## config.mk

```make
export PLATFORM = asap7
export DESIGN_NAME = conv_window_engine
export DESIGN_NICKNAME = d
export VERILOG_FILES = /design/src/rtl/conv_window_engine.sv
export SDC_FILE = /design/constraint.sdc
export NUM_CORES = 1
export LEC_CHECK = 0
export ABC_AREA = 1
export BUFFER_PORTS_ARGS = -buffer_cell BUFx2_ASAP7_75t_R
export CAP_MARGIN = 25
export CORE_MARGIN = 1
export CORE_UTILIZATION = 30
export CORNER = BC
export DETAILED_ROUTE_END_ITERATION = 8
export PLACE_DENSITY = 0.51
export SLEW_MARGIN = 0
export SYNTH_ARGS = -nofsm -noshare
export SYNTH_HDL_FRONTEND = slang
export SYNTH_SLANG_ARGS = --single-unit
```

## constraint.sdc

```tcl
# times in ps, capacitances in fF
create_clock -name clk -period 1860 [get_ports clk]
set_input_delay 372 -clock clk [delete_from_list [all_inputs] [get_ports clk]]
set_output_delay 372 -clock clk [all_outputs]
set_load 2 [all_outputs]
```

## src/rtl/conv_window_engine.sv

```systemverilog
// K-tap convolution engine: buffers a K-pixel window, runs one MAC per cycle in
// correlation or flipped-kernel order, and returns a normalised, clamped pixel.
module conv_window_engine #(
    parameter int K        = 9,
    parameter int PIX_W    = 8,
    parameter int COEF_W   = 8,
    parameter int SHIFT_W  = 4,
    localparam int IDX_W   = $clog2(K),
    localparam int ACC_W   = PIX_W + COEF_W + $clog2(K) + 1
) (
    input  logic               clk,
    input  logic               resetn,
    input  logic               coef_we,
    input  logic [IDX_W-1:0]   coef_addr,
    input  logic [COEF_W-1:0]  coef_data,
    input  logic               flip,
    input  logic [SHIFT_W-1:0] shift,
    input  logic               pix_valid,
    input  logic [PIX_W-1:0]   pix_data,
    output logic               pix_ready,
    output logic               res_valid,
    output logic [PIX_W-1:0]   res_data,
    input  logic               res_ready,
    output logic               busy
);

    localparam int PROD_W = PIX_W + COEF_W + 1;
    localparam logic [IDX_W-1:0] LAST_IDX = IDX_W'(K - 1);
    localparam logic [IDX_W:0]   K_EXT    = (IDX_W + 1)'(K);
    localparam logic signed [ACC_W-1:0] PIX_MAX = {{(ACC_W - PIX_W){1'b0}}, {PIX_W{1'b1}}};

    typedef enum logic [1:0] {
        LOAD,
        CALC,
        OUT
    } state_t;

    state_t                    state_q, state_d;
    logic [IDX_W-1:0]          widx_q, widx_d;
    logic [IDX_W-1:0]          t_q, t_d;
    logic signed [ACC_W-1:0]   acc_q, acc_d;
    logic [PIX_W-1:0]          pix_q [K];
    logic [PIX_W-1:0]          pix_d [K];
    logic signed [COEF_W-1:0]  coef_q [K];
    logic signed [COEF_W-1:0]  coef_d [K];
    logic                      flip_l_q, flip_l_d;
    logic [SHIFT_W-1:0]        shift_l_q, shift_l_d;
    logic [PIX_W-1:0]          res_data_q, res_data_d;

    logic                      pix_accept;
    logic                      last_pix;
    logic                      last_tap;
    logic [IDX_W-1:0]          coef_idx;
    logic signed [PIX_W:0]     pix_ext;
    logic signed [PROD_W-1:0]  pix_wide;
    logic signed [PROD_W-1:0]  coef_wide;
    logic signed [PROD_W-1:0]  prod;
    logic signed [ACC_W-1:0]   acc_sum;
    logic signed [ACC_W-1:0]   acc_shift;
    logic [PIX_W-1:0]          res_clamped;

    always_ff @(posedge clk) begin
        if (!resetn) begin
            state_q    <= LOAD;
            widx_q     <= '0;
            t_q        <= '0;
            acc_q      <= '0;
            flip_l_q   <= 1'b0;
            shift_l_q  <= '0;
            res_data_q <= '0;
            for (int i = 0; i < K; i++) begin
                pix_q[i]  <= '0;
                coef_q[i] <= '0;
            end
        end else begin
            state_q    <= state_d;
            widx_q     <= widx_d;
            t_q        <= t_d;
            acc_q      <= acc_d;
            flip_l_q   <= flip_l_d;
            shift_l_q  <= shift_l_d;
            res_data_q <= res_data_d;
            pix_q      <= pix_d;
            coef_q     <= coef_d;
        end
    end

    always_comb begin
        state_d = state_q;
        unique case (state_q)
            LOAD:    if (pix_accept && last_pix) state_d = CALC;
            CALC:    if (last_tap) state_d = OUT;
            OUT:     if (res_ready) state_d = LOAD;
            default: state_d = LOAD;
        endcase
    end

    always_comb begin
        pix_ready = (state_q == LOAD);
        busy      = (state_q == CALC) || (state_q == OUT);
        res_valid = (state_q == OUT);
        res_data  = res_data_q;
    end

    // Tap datapath: the pixel is zero-extended so it multiplies as a positive signed value.
    always_comb begin
        pix_accept = pix_valid && (state_q == LOAD);
        last_pix   = (widx_q == LAST_IDX);
        last_tap   = (state_q == CALC) && (t_q == LAST_IDX);
        coef_idx   = flip_l_q ? (LAST_IDX - t_q) : t_q;
        pix_ext    = $signed({1'b0, pix_q[t_q]});
        pix_wide   = PROD_W'(pix_ext);
        coef_wide  = PROD_W'(coef_q[coef_idx]);
        prod       = pix_wide * coef_wide;
        acc_sum    = $signed(acc_q + {{(ACC_W - PROD_W){prod[PROD_W-1]}}, prod});
        acc_shift  = acc_sum >>> shift_l_q;
        if (acc_shift[ACC_W-1]) begin
            res_clamped = '0;
        end else if (acc_shift > PIX_MAX) begin
            res_clamped = '1;
        end else begin
            res_clamped = acc_shift[PIX_W-1:0];
        end
    end

    always_comb begin
        widx_d     = widx_q;
        t_d        = t_q;
        acc_d      = acc_q;
        flip_l_d   = flip_l_q;
        shift_l_d  = shift_l_q;
        res_data_d = res_data_q;
        pix_d      = pix_q;
        coef_d     = coef_q;
        unique case (state_q)
            LOAD: begin
                if (pix_accept) begin
                    pix_d[widx_q] = pix_data;
                    if (last_pix) begin
                        widx_d    = '0;
                        t_d       = '0;
                        acc_d     = '0;
                        flip_l_d  = flip;
                        shift_l_d = shift;
                    end else begin
                        widx_d = widx_q + 1'b1;
                    end
                end
                // The bank is writable only while loading, so a window never sees a torn kernel.
                if (coef_we && ({1'b0, coef_addr} < K_EXT)) begin
                    coef_d[coef_addr] = coef_data;
                end
            end
            CALC: begin
                acc_d = acc_sum;
                if (last_tap) begin
                    t_d        = '0;
                    res_data_d = res_clamped;
                end else begin
                    t_d = t_q + 1'b1;
                end
            end
            OUT: begin
            end
            default: begin
            end
        endcase
    end

endmodule

```

==> flow_metrics.py, run 1 <==
metrics = {
    "outcome": {
        "status": "finished clean",
    },
    "setup_path": {
        "crit_path_start_kind": "flop",
        "cp_slowest_stage_delay_ps": 95,
        "r2r_end": "res_data[2]",
        "crit_buf_inv": 11,
        "crit_family": "compound AO/OA/AOI/OAI gates",
        "criticalPathCategory": "flop to flop",
        "critPathCaptureType": "flop",
        "r2r_cells": 47,
        "arrival_ps": 1068,
        "cp-startpoint": "t_q[0]",
        "regToRegSetupSlack_ps": 841,
        "crit_fanout": 36,
        "crit_required_ps": 1908,
        "slowest_stage": "FAx1",
        "reg2reg_from": "t_q[0]",
    },
    "synth": {
        "synth-async-reset-ratio": 0,
        "syn-instance-count": 1844,
        "synth_ff_type": "DFFHQNx1",
        "netlist_area_um2": 209,
        "yosys_warnings": 1,
        "synth.net_count": 1911,
        "avgSynthCellArea_um2": 0.113,
        "yosysSeqAreaShare": 0.262,
        "synth.distinct_cells": 38,
        "ys_ff_latch": 188,
    },
    "power": {
        "leakagePower_nw": 157,
        "p_per_area_mw_per_mm2": 1730,
        "ir_worst_vdd_uv": 943,
        "fin_total_pwr_mw": 0.384,
    },
    "floorplan": {
        "start_util": 0.303,
        "rows": 97,
        "dieHeight_um": 28.4,
        "core_area_um2": 690,
        "fp.dieArea_um2": 807,
        "ioPinCount": 41,
        "die_w_um": 28.4,
    },
    "clock_tree": {
        "clk_pin_slew_worst_paths_ps": 13,
        "cts-htree-levels": 4,
        "cts.path.max_buffers": 2,
        "cts_resized": 0,
        "cts_sinks": 188,
        "cts_tree": "built",
        "insertion_delay_ps": 67,
        "ctsRootBufferMaster": "BUFx8",
        "hold_buffers": 0,
        "post-cts-setup-buffers": 0,
        "cts_buffers": 17,
    },
    "timing": {
        "fin_crit_sh": 0.548,
        "max_freq_mhz": 981,
        "setup_viol": 0,
        "max_slew_margin": 0.316,
        "finalSetupTns_ps": 0,
        "holdWs_ps": 38.3,
        "finalCriticalPeriod_ps": 1019,
        "slew_viol_final": 0,
        "finalHoldViolations": 0,
        "clock_skew_ps": 10.2,
        "worst_pin_slew_ps": 219,
        "rsz0062_at_grt": "no",
        "fin_ws_ps": 841,
    },
    "place": {
        "pre_cts_ws_ps": 845,
        "place.gp.congestion": 0.568,
        "port_buffers": 40,
        "placed_cell_area_um2": 212,
        "dp.cells": 2034,
        "hpwl_um": 3340,
    },
    "route": {
        "dr_wl_m4_um": 218,
        "wl_per_cell_um": 2.16,
        "drt-m2-wl_um": 1970,
        "post-route-drc-count": 0,
        "vias_per_cell": 7.05,
        "dr_wl_m3_um": 2180,
        "vias": 14567,
        "firstDrtPassIters": 4,
        "drt_iter0_markers": 266,
        "postRouteAntennaNets": 0,
        "wirelength_um": 4450,
    },
    "finish": {
        "diodes": 0,
        "nets": 1877,
        "final_cell_mix": "INVx1 (308), NAND2x1 (256), DFFHQNx1 (187)",
        "multi_input_area_um2": 132,
        "drive_gt1_frac": 0.270,
        "fin_cells": 2066,
        "sequential_cell_area_um2": 54.8,
        "final_common_cell": "INVx1",
        "n_fill_cell": 3252,
        "syn_to_final_growth_pct": 6.08,
        "post-route-util": 0.322,
        "fin_area_um2": 222,
    },
    "global_routing": {
        "grt_use_total": 0.0681,
        "gr-total-overflow": 0,
        "grt_max_degree": 94,
        "grt_pass1_wl_um": 7010,
        "grt_pass1_vias": 13390,
    },
    "hold_path": {
        "hold-path-endpoint": "pix_q[5]",
        "hold_class": "flop to flop",
        "min_path_cells": 1,
        "hp-start": "pix_q[5]",
    },
    "job": {
        "drv_cap": 0,
    },
}
## worst max-delay path by stage
stage / endpoint / depth (start not counted)
CTS: res_data[1] / 47
global route: res_data[1] / 47
detailed placement: res_data[1] / 47
global placement: res_data[0] / 46
floorplan: res_data[0] / 45
finish: res_data[2] / 47
## power by group
| part | internal [mW] | total [mW] | leakage (nW) | switching [mW] |
|---|---|---|---|---|
| combinational | 0.0159 | 0.0416 | 118 | 0.0256 |
| clock | 0.0972 | 0.184 | 7.75 | 0.0866 |
| sequential | 0.157 | 0.159 | 31.0 | 0.00175 |
| total | 0.270 | 0.384 | 157 | 0.114 |
## worst register-to-register path: cells and delay by family (launching register included)
kind | cells | stage delay (ps)
AOI/OAI and AO/OA | 18 | 279
and+or+nand+nor | 12 | 218
buffers and inverters | 11 | 245
xor gates and xnor gates | 3 | 87
adders and majority gates | 3 | 136
DFF | 1 | 40
## Yosys cell counts (7+ instances only)
| library cell | instances | area share |
|---|---|---|
| INVx1 | 308 | 0.064 |
| NAND2x1 | 256 | 0.11 |
| DFFHQNx1 | 188 | 0.26 |
| OA211x2 | 145 | 0.081 |
| NOR2x1 | 137 | 0.057 |
| AND2x2 | 107 | 0.045 |
| OAI21x1 | 105 | 0.059 |
| AO21x1 | 103 | 0.043 |
| AOI21x1 | 102 | 0.057 |
| BUFx2 | 83 | 0.029 |
| OA21x2 | 65 | 0.032 |
| XOR2x2 | 47 | 0.036 |
| FAx1 | 37 | 0.036 |
| AND3x1 | 27 | 0.011 |
| AO32x1 | 22 | 0.012 |
| NAND3x1 | 13 | 0.010 |
| NAND2x2 | 12 | 0.0084 |
| AOI22x1 | 11 | 0.0077 |
| INVx2 | 11 | 0.0031 |
| BUFx3 | 7 | 0.0029 |
| BUFx6f | 7 | 0.0049 |
| OR4x1 | 7 | 0.0034 |
| XNOR2x2 | 7 | 0.0054 |
## registers in the layout, summed over array words and instances, names as in the netlist
name,count
acc_q,21
coef_q,72
flip_l_q,1
pix_q,72
res_data,8
shift_l_q,4
state_q,2
t_q,4
widx_q,4
## metal layers
metal	up-vias	global-route usage	part of all wire
M7	-	0	0
M6	0	0	0
M5	0	0.0136	0.018
M4	59	0.0149	0.049
M3	489	0.137	0.49
M2	8188	0.166	0.44
M1	5831	-	-
## layout make-up
| type | instances | share of cell area |
|---|---|---|
| Sequential cell | 188 | 0.247 |
| Clock inverter | 14 | 0.0192 |
| Inverter | 321 | 0.0643 |
| Clock buffer | 18 | 0.0250 |
| Tap cell | 243 | 0.0319 |
| Multi-Input combinational cell | 1238 | 0.597 |
| Timing Repair Buffer | 44 | 0.0158 |
## cell families after synthesis
group / share of synthesized area
and+or+nand+nor: 0.253
AOI/OAI and AO/OA: 0.301
buffers and inverters: 0.105
DFF: 0.262
xor gates and xnor gates: 0.0414
adders and majority gates: 0.0380
No activity file was read; power rests on OpenSTA's default activity.
==> inputs of run 2 (changes only) <==
- clock period: 1860 -> 969 ps (I/O delays scaled with it)
==> flow_metrics.py, run 2 (synthesized netlist as in run 1, its figures left out) <==
metrics = {
    "route": {
        "firstDrtPassIters": 5,
        "dr_wl_m4_um": 186,
        "drt_iter0_markers": 305,
        "drt-m2-wl_um": 1970,
        "wirelength_um": 4490,
        "vias": 14552,
        "wl_per_cell_um": 2.15,
        "post-route-drc-count": 0,
        "vias_per_cell": 6.97,
        "postRouteAntennaNets": 0,
        "dr_wl_m3_um": 2280,
    },
    "floorplan": {
        "rows": 97,
        "core_area_um2": 690,
        "dieHeight_um": 28.4,
        "start_util": 0.303,
        "die_w_um": 28.4,
        "fp.dieArea_um2": 807,
        "ioPinCount": 41,
    },
    "clock_tree": {
        "cts_sinks": 188,
        "hold_buffers": 0,
        "clk_pin_slew_worst_paths_ps": 12,
        "cts_buffers": 17,
        "cts_tree": "built",
        "cts.path.max_buffers": 2,
        "cts-htree-levels": 4,
        "insertion_delay_ps": 65,
        "ctsRootBufferMaster": "BUFx8",
    },
    "global_routing": {
        "gr-total-overflow": 0,
        "grt_max_degree": 92,
        "grt_pass1_wl_um": 7070,
        "grt_use_total": 0.0688,
        "grt_pass1_vias": 13399,
    },
    "finish": {
        "final_cell_mix": "INVx1 (308), NAND2x1 (256), DFFHQNx1 (187)",
        "largestRegisters": "coef_q (72), pix_q (72), acc_q (21)",
        "n_fill_cell": 3269,
        "fin_cells": 2087,
        "syn_to_final_growth_pct": 6.24,
        "sequential_cell_area_um2": 54.8,
        "nets": 1898,
        "post-route-util": 0.322,
        "multi_input_area_um2": 132,
        "diodes": 0,
        "final_common_cell": "INVx1",
        "drive_gt1_frac": 0.278,
    },
    "timing": {
        "slew_viol_final": 0,
        "rsz0062_at_grt": "no",
        "clock_skew_ps": 8.62,
        "setup_viol": 0,
        "max_slew_margin": 0.444,
        "finalCriticalPeriod_ps": 927,
        "fin_ws_ps": 42.0,
        "worst_pin_slew_ps": 178,
        "fin_crit_sh": 0.957,
        "finalHoldViolations": 0,
        "holdWs_ps": 36.3,
        "finalSetupTns_ps": 0,
        "max_freq_mhz": 1080,
    },
    "setup_path": {
        "crit_fanout": 10,
        "slowest_stage": "DFFHQNx1",
        "criticalPathCategory": "flop to flop",
        "cp_slowest_stage_delay_ps": 71,
        "arrival_ps": 975,
        "critPathCaptureType": "flop",
        "crit_path_start_kind": "flop",
        "regToRegSetupSlack_ps": 42,
        "crit_required_ps": 1017,
    },
    "power": {
        "ir_worst_vdd_uv": 1590,
        "leakagePower_nw": 158,
        "p_per_area_mw_per_mm2": 3230,
    },
    "job": {
        "drv_cap": 0,
    },
    "outcome": {
        "status": "finished clean",
    },
    "place": {
        "dp.cells": 2048,
        "place.gp.congestion": 0.558,
        "pre_cts_ws_ps": 26.8,
        "hpwl_um": 3380,
        "port_buffers": 40,
    },
    "hold_path": {
        "hold_class": "flop to flop",
    },
}
run 2: timing repair:
item,in CTS,in global routing
setup buffers,0,6
hold endpoints to repair,0,0
endpoints found under the setup margin,0,8
resized for setup,0,0
run 2: final cells by class:
type                    instances  share of cell area
multi-input cells            1238               0.596
flip-flops and latches        188               0.247
inverters                     321              0.0642
well taps                     243              0.0319
clock buffers                  19              0.0254
repair buffers                 65              0.0240
clock inverters                13              0.0119
run 2: path summary, 6_finish.rpt:
check / depth (start not counted) / startpoint / to
worst min register to register: 1 / pix_q[5] / pix_q[5]
worst max-delay path: 42 / t_q[1] / res_data[3]
worst min-delay path: 1 / pix_q[5] / pix_q[5]
worst max register to register: 42 / t_q[1] / res_data[3]
run 2: routing by layer:
layer	vias to the layer above	GRT usage	part of all wire
M4	53	0.0132	0.041
M7	-	0	0
M1	5873	-	-
M3	419	0.143	0.51
M2	8207	0.166	0.44
M5	0	0.0106	0.012
M6	0	0	0
run 2: power by group:
part | total, mW | internal, mW | switching (mW)
Sequential | 0.305 | 0.301 | 0.00337
Clock | 0.332 | 0.182 | 0.150
Combinational | 0.0802 | 0.0310 | 0.0491
run 2: stage by stage:
| step | cell area [um^2] | total power [mW] |
|---|---|---|
| finish | 222 | 0.717 |
| global route | 222 | 0.735 |
| CTS | 221 | 0.722 |
| detailed placement | 213 | 0.394 |
| global placement | 213 | 0.394 |
| floorplan | 209 | 0.383 |
run 2: critical path, delay by kind of cell, from the launching register on:
family	cells	cell delay (ps)
buffers and inverters	7	96
XOR/XNOR	2	68
AND/OR/NAND/NOR	13	218
adder cells (fa/ha/maj)	4	180
AO/OA/AOI/OAI	16	263
flip-flops	1	71
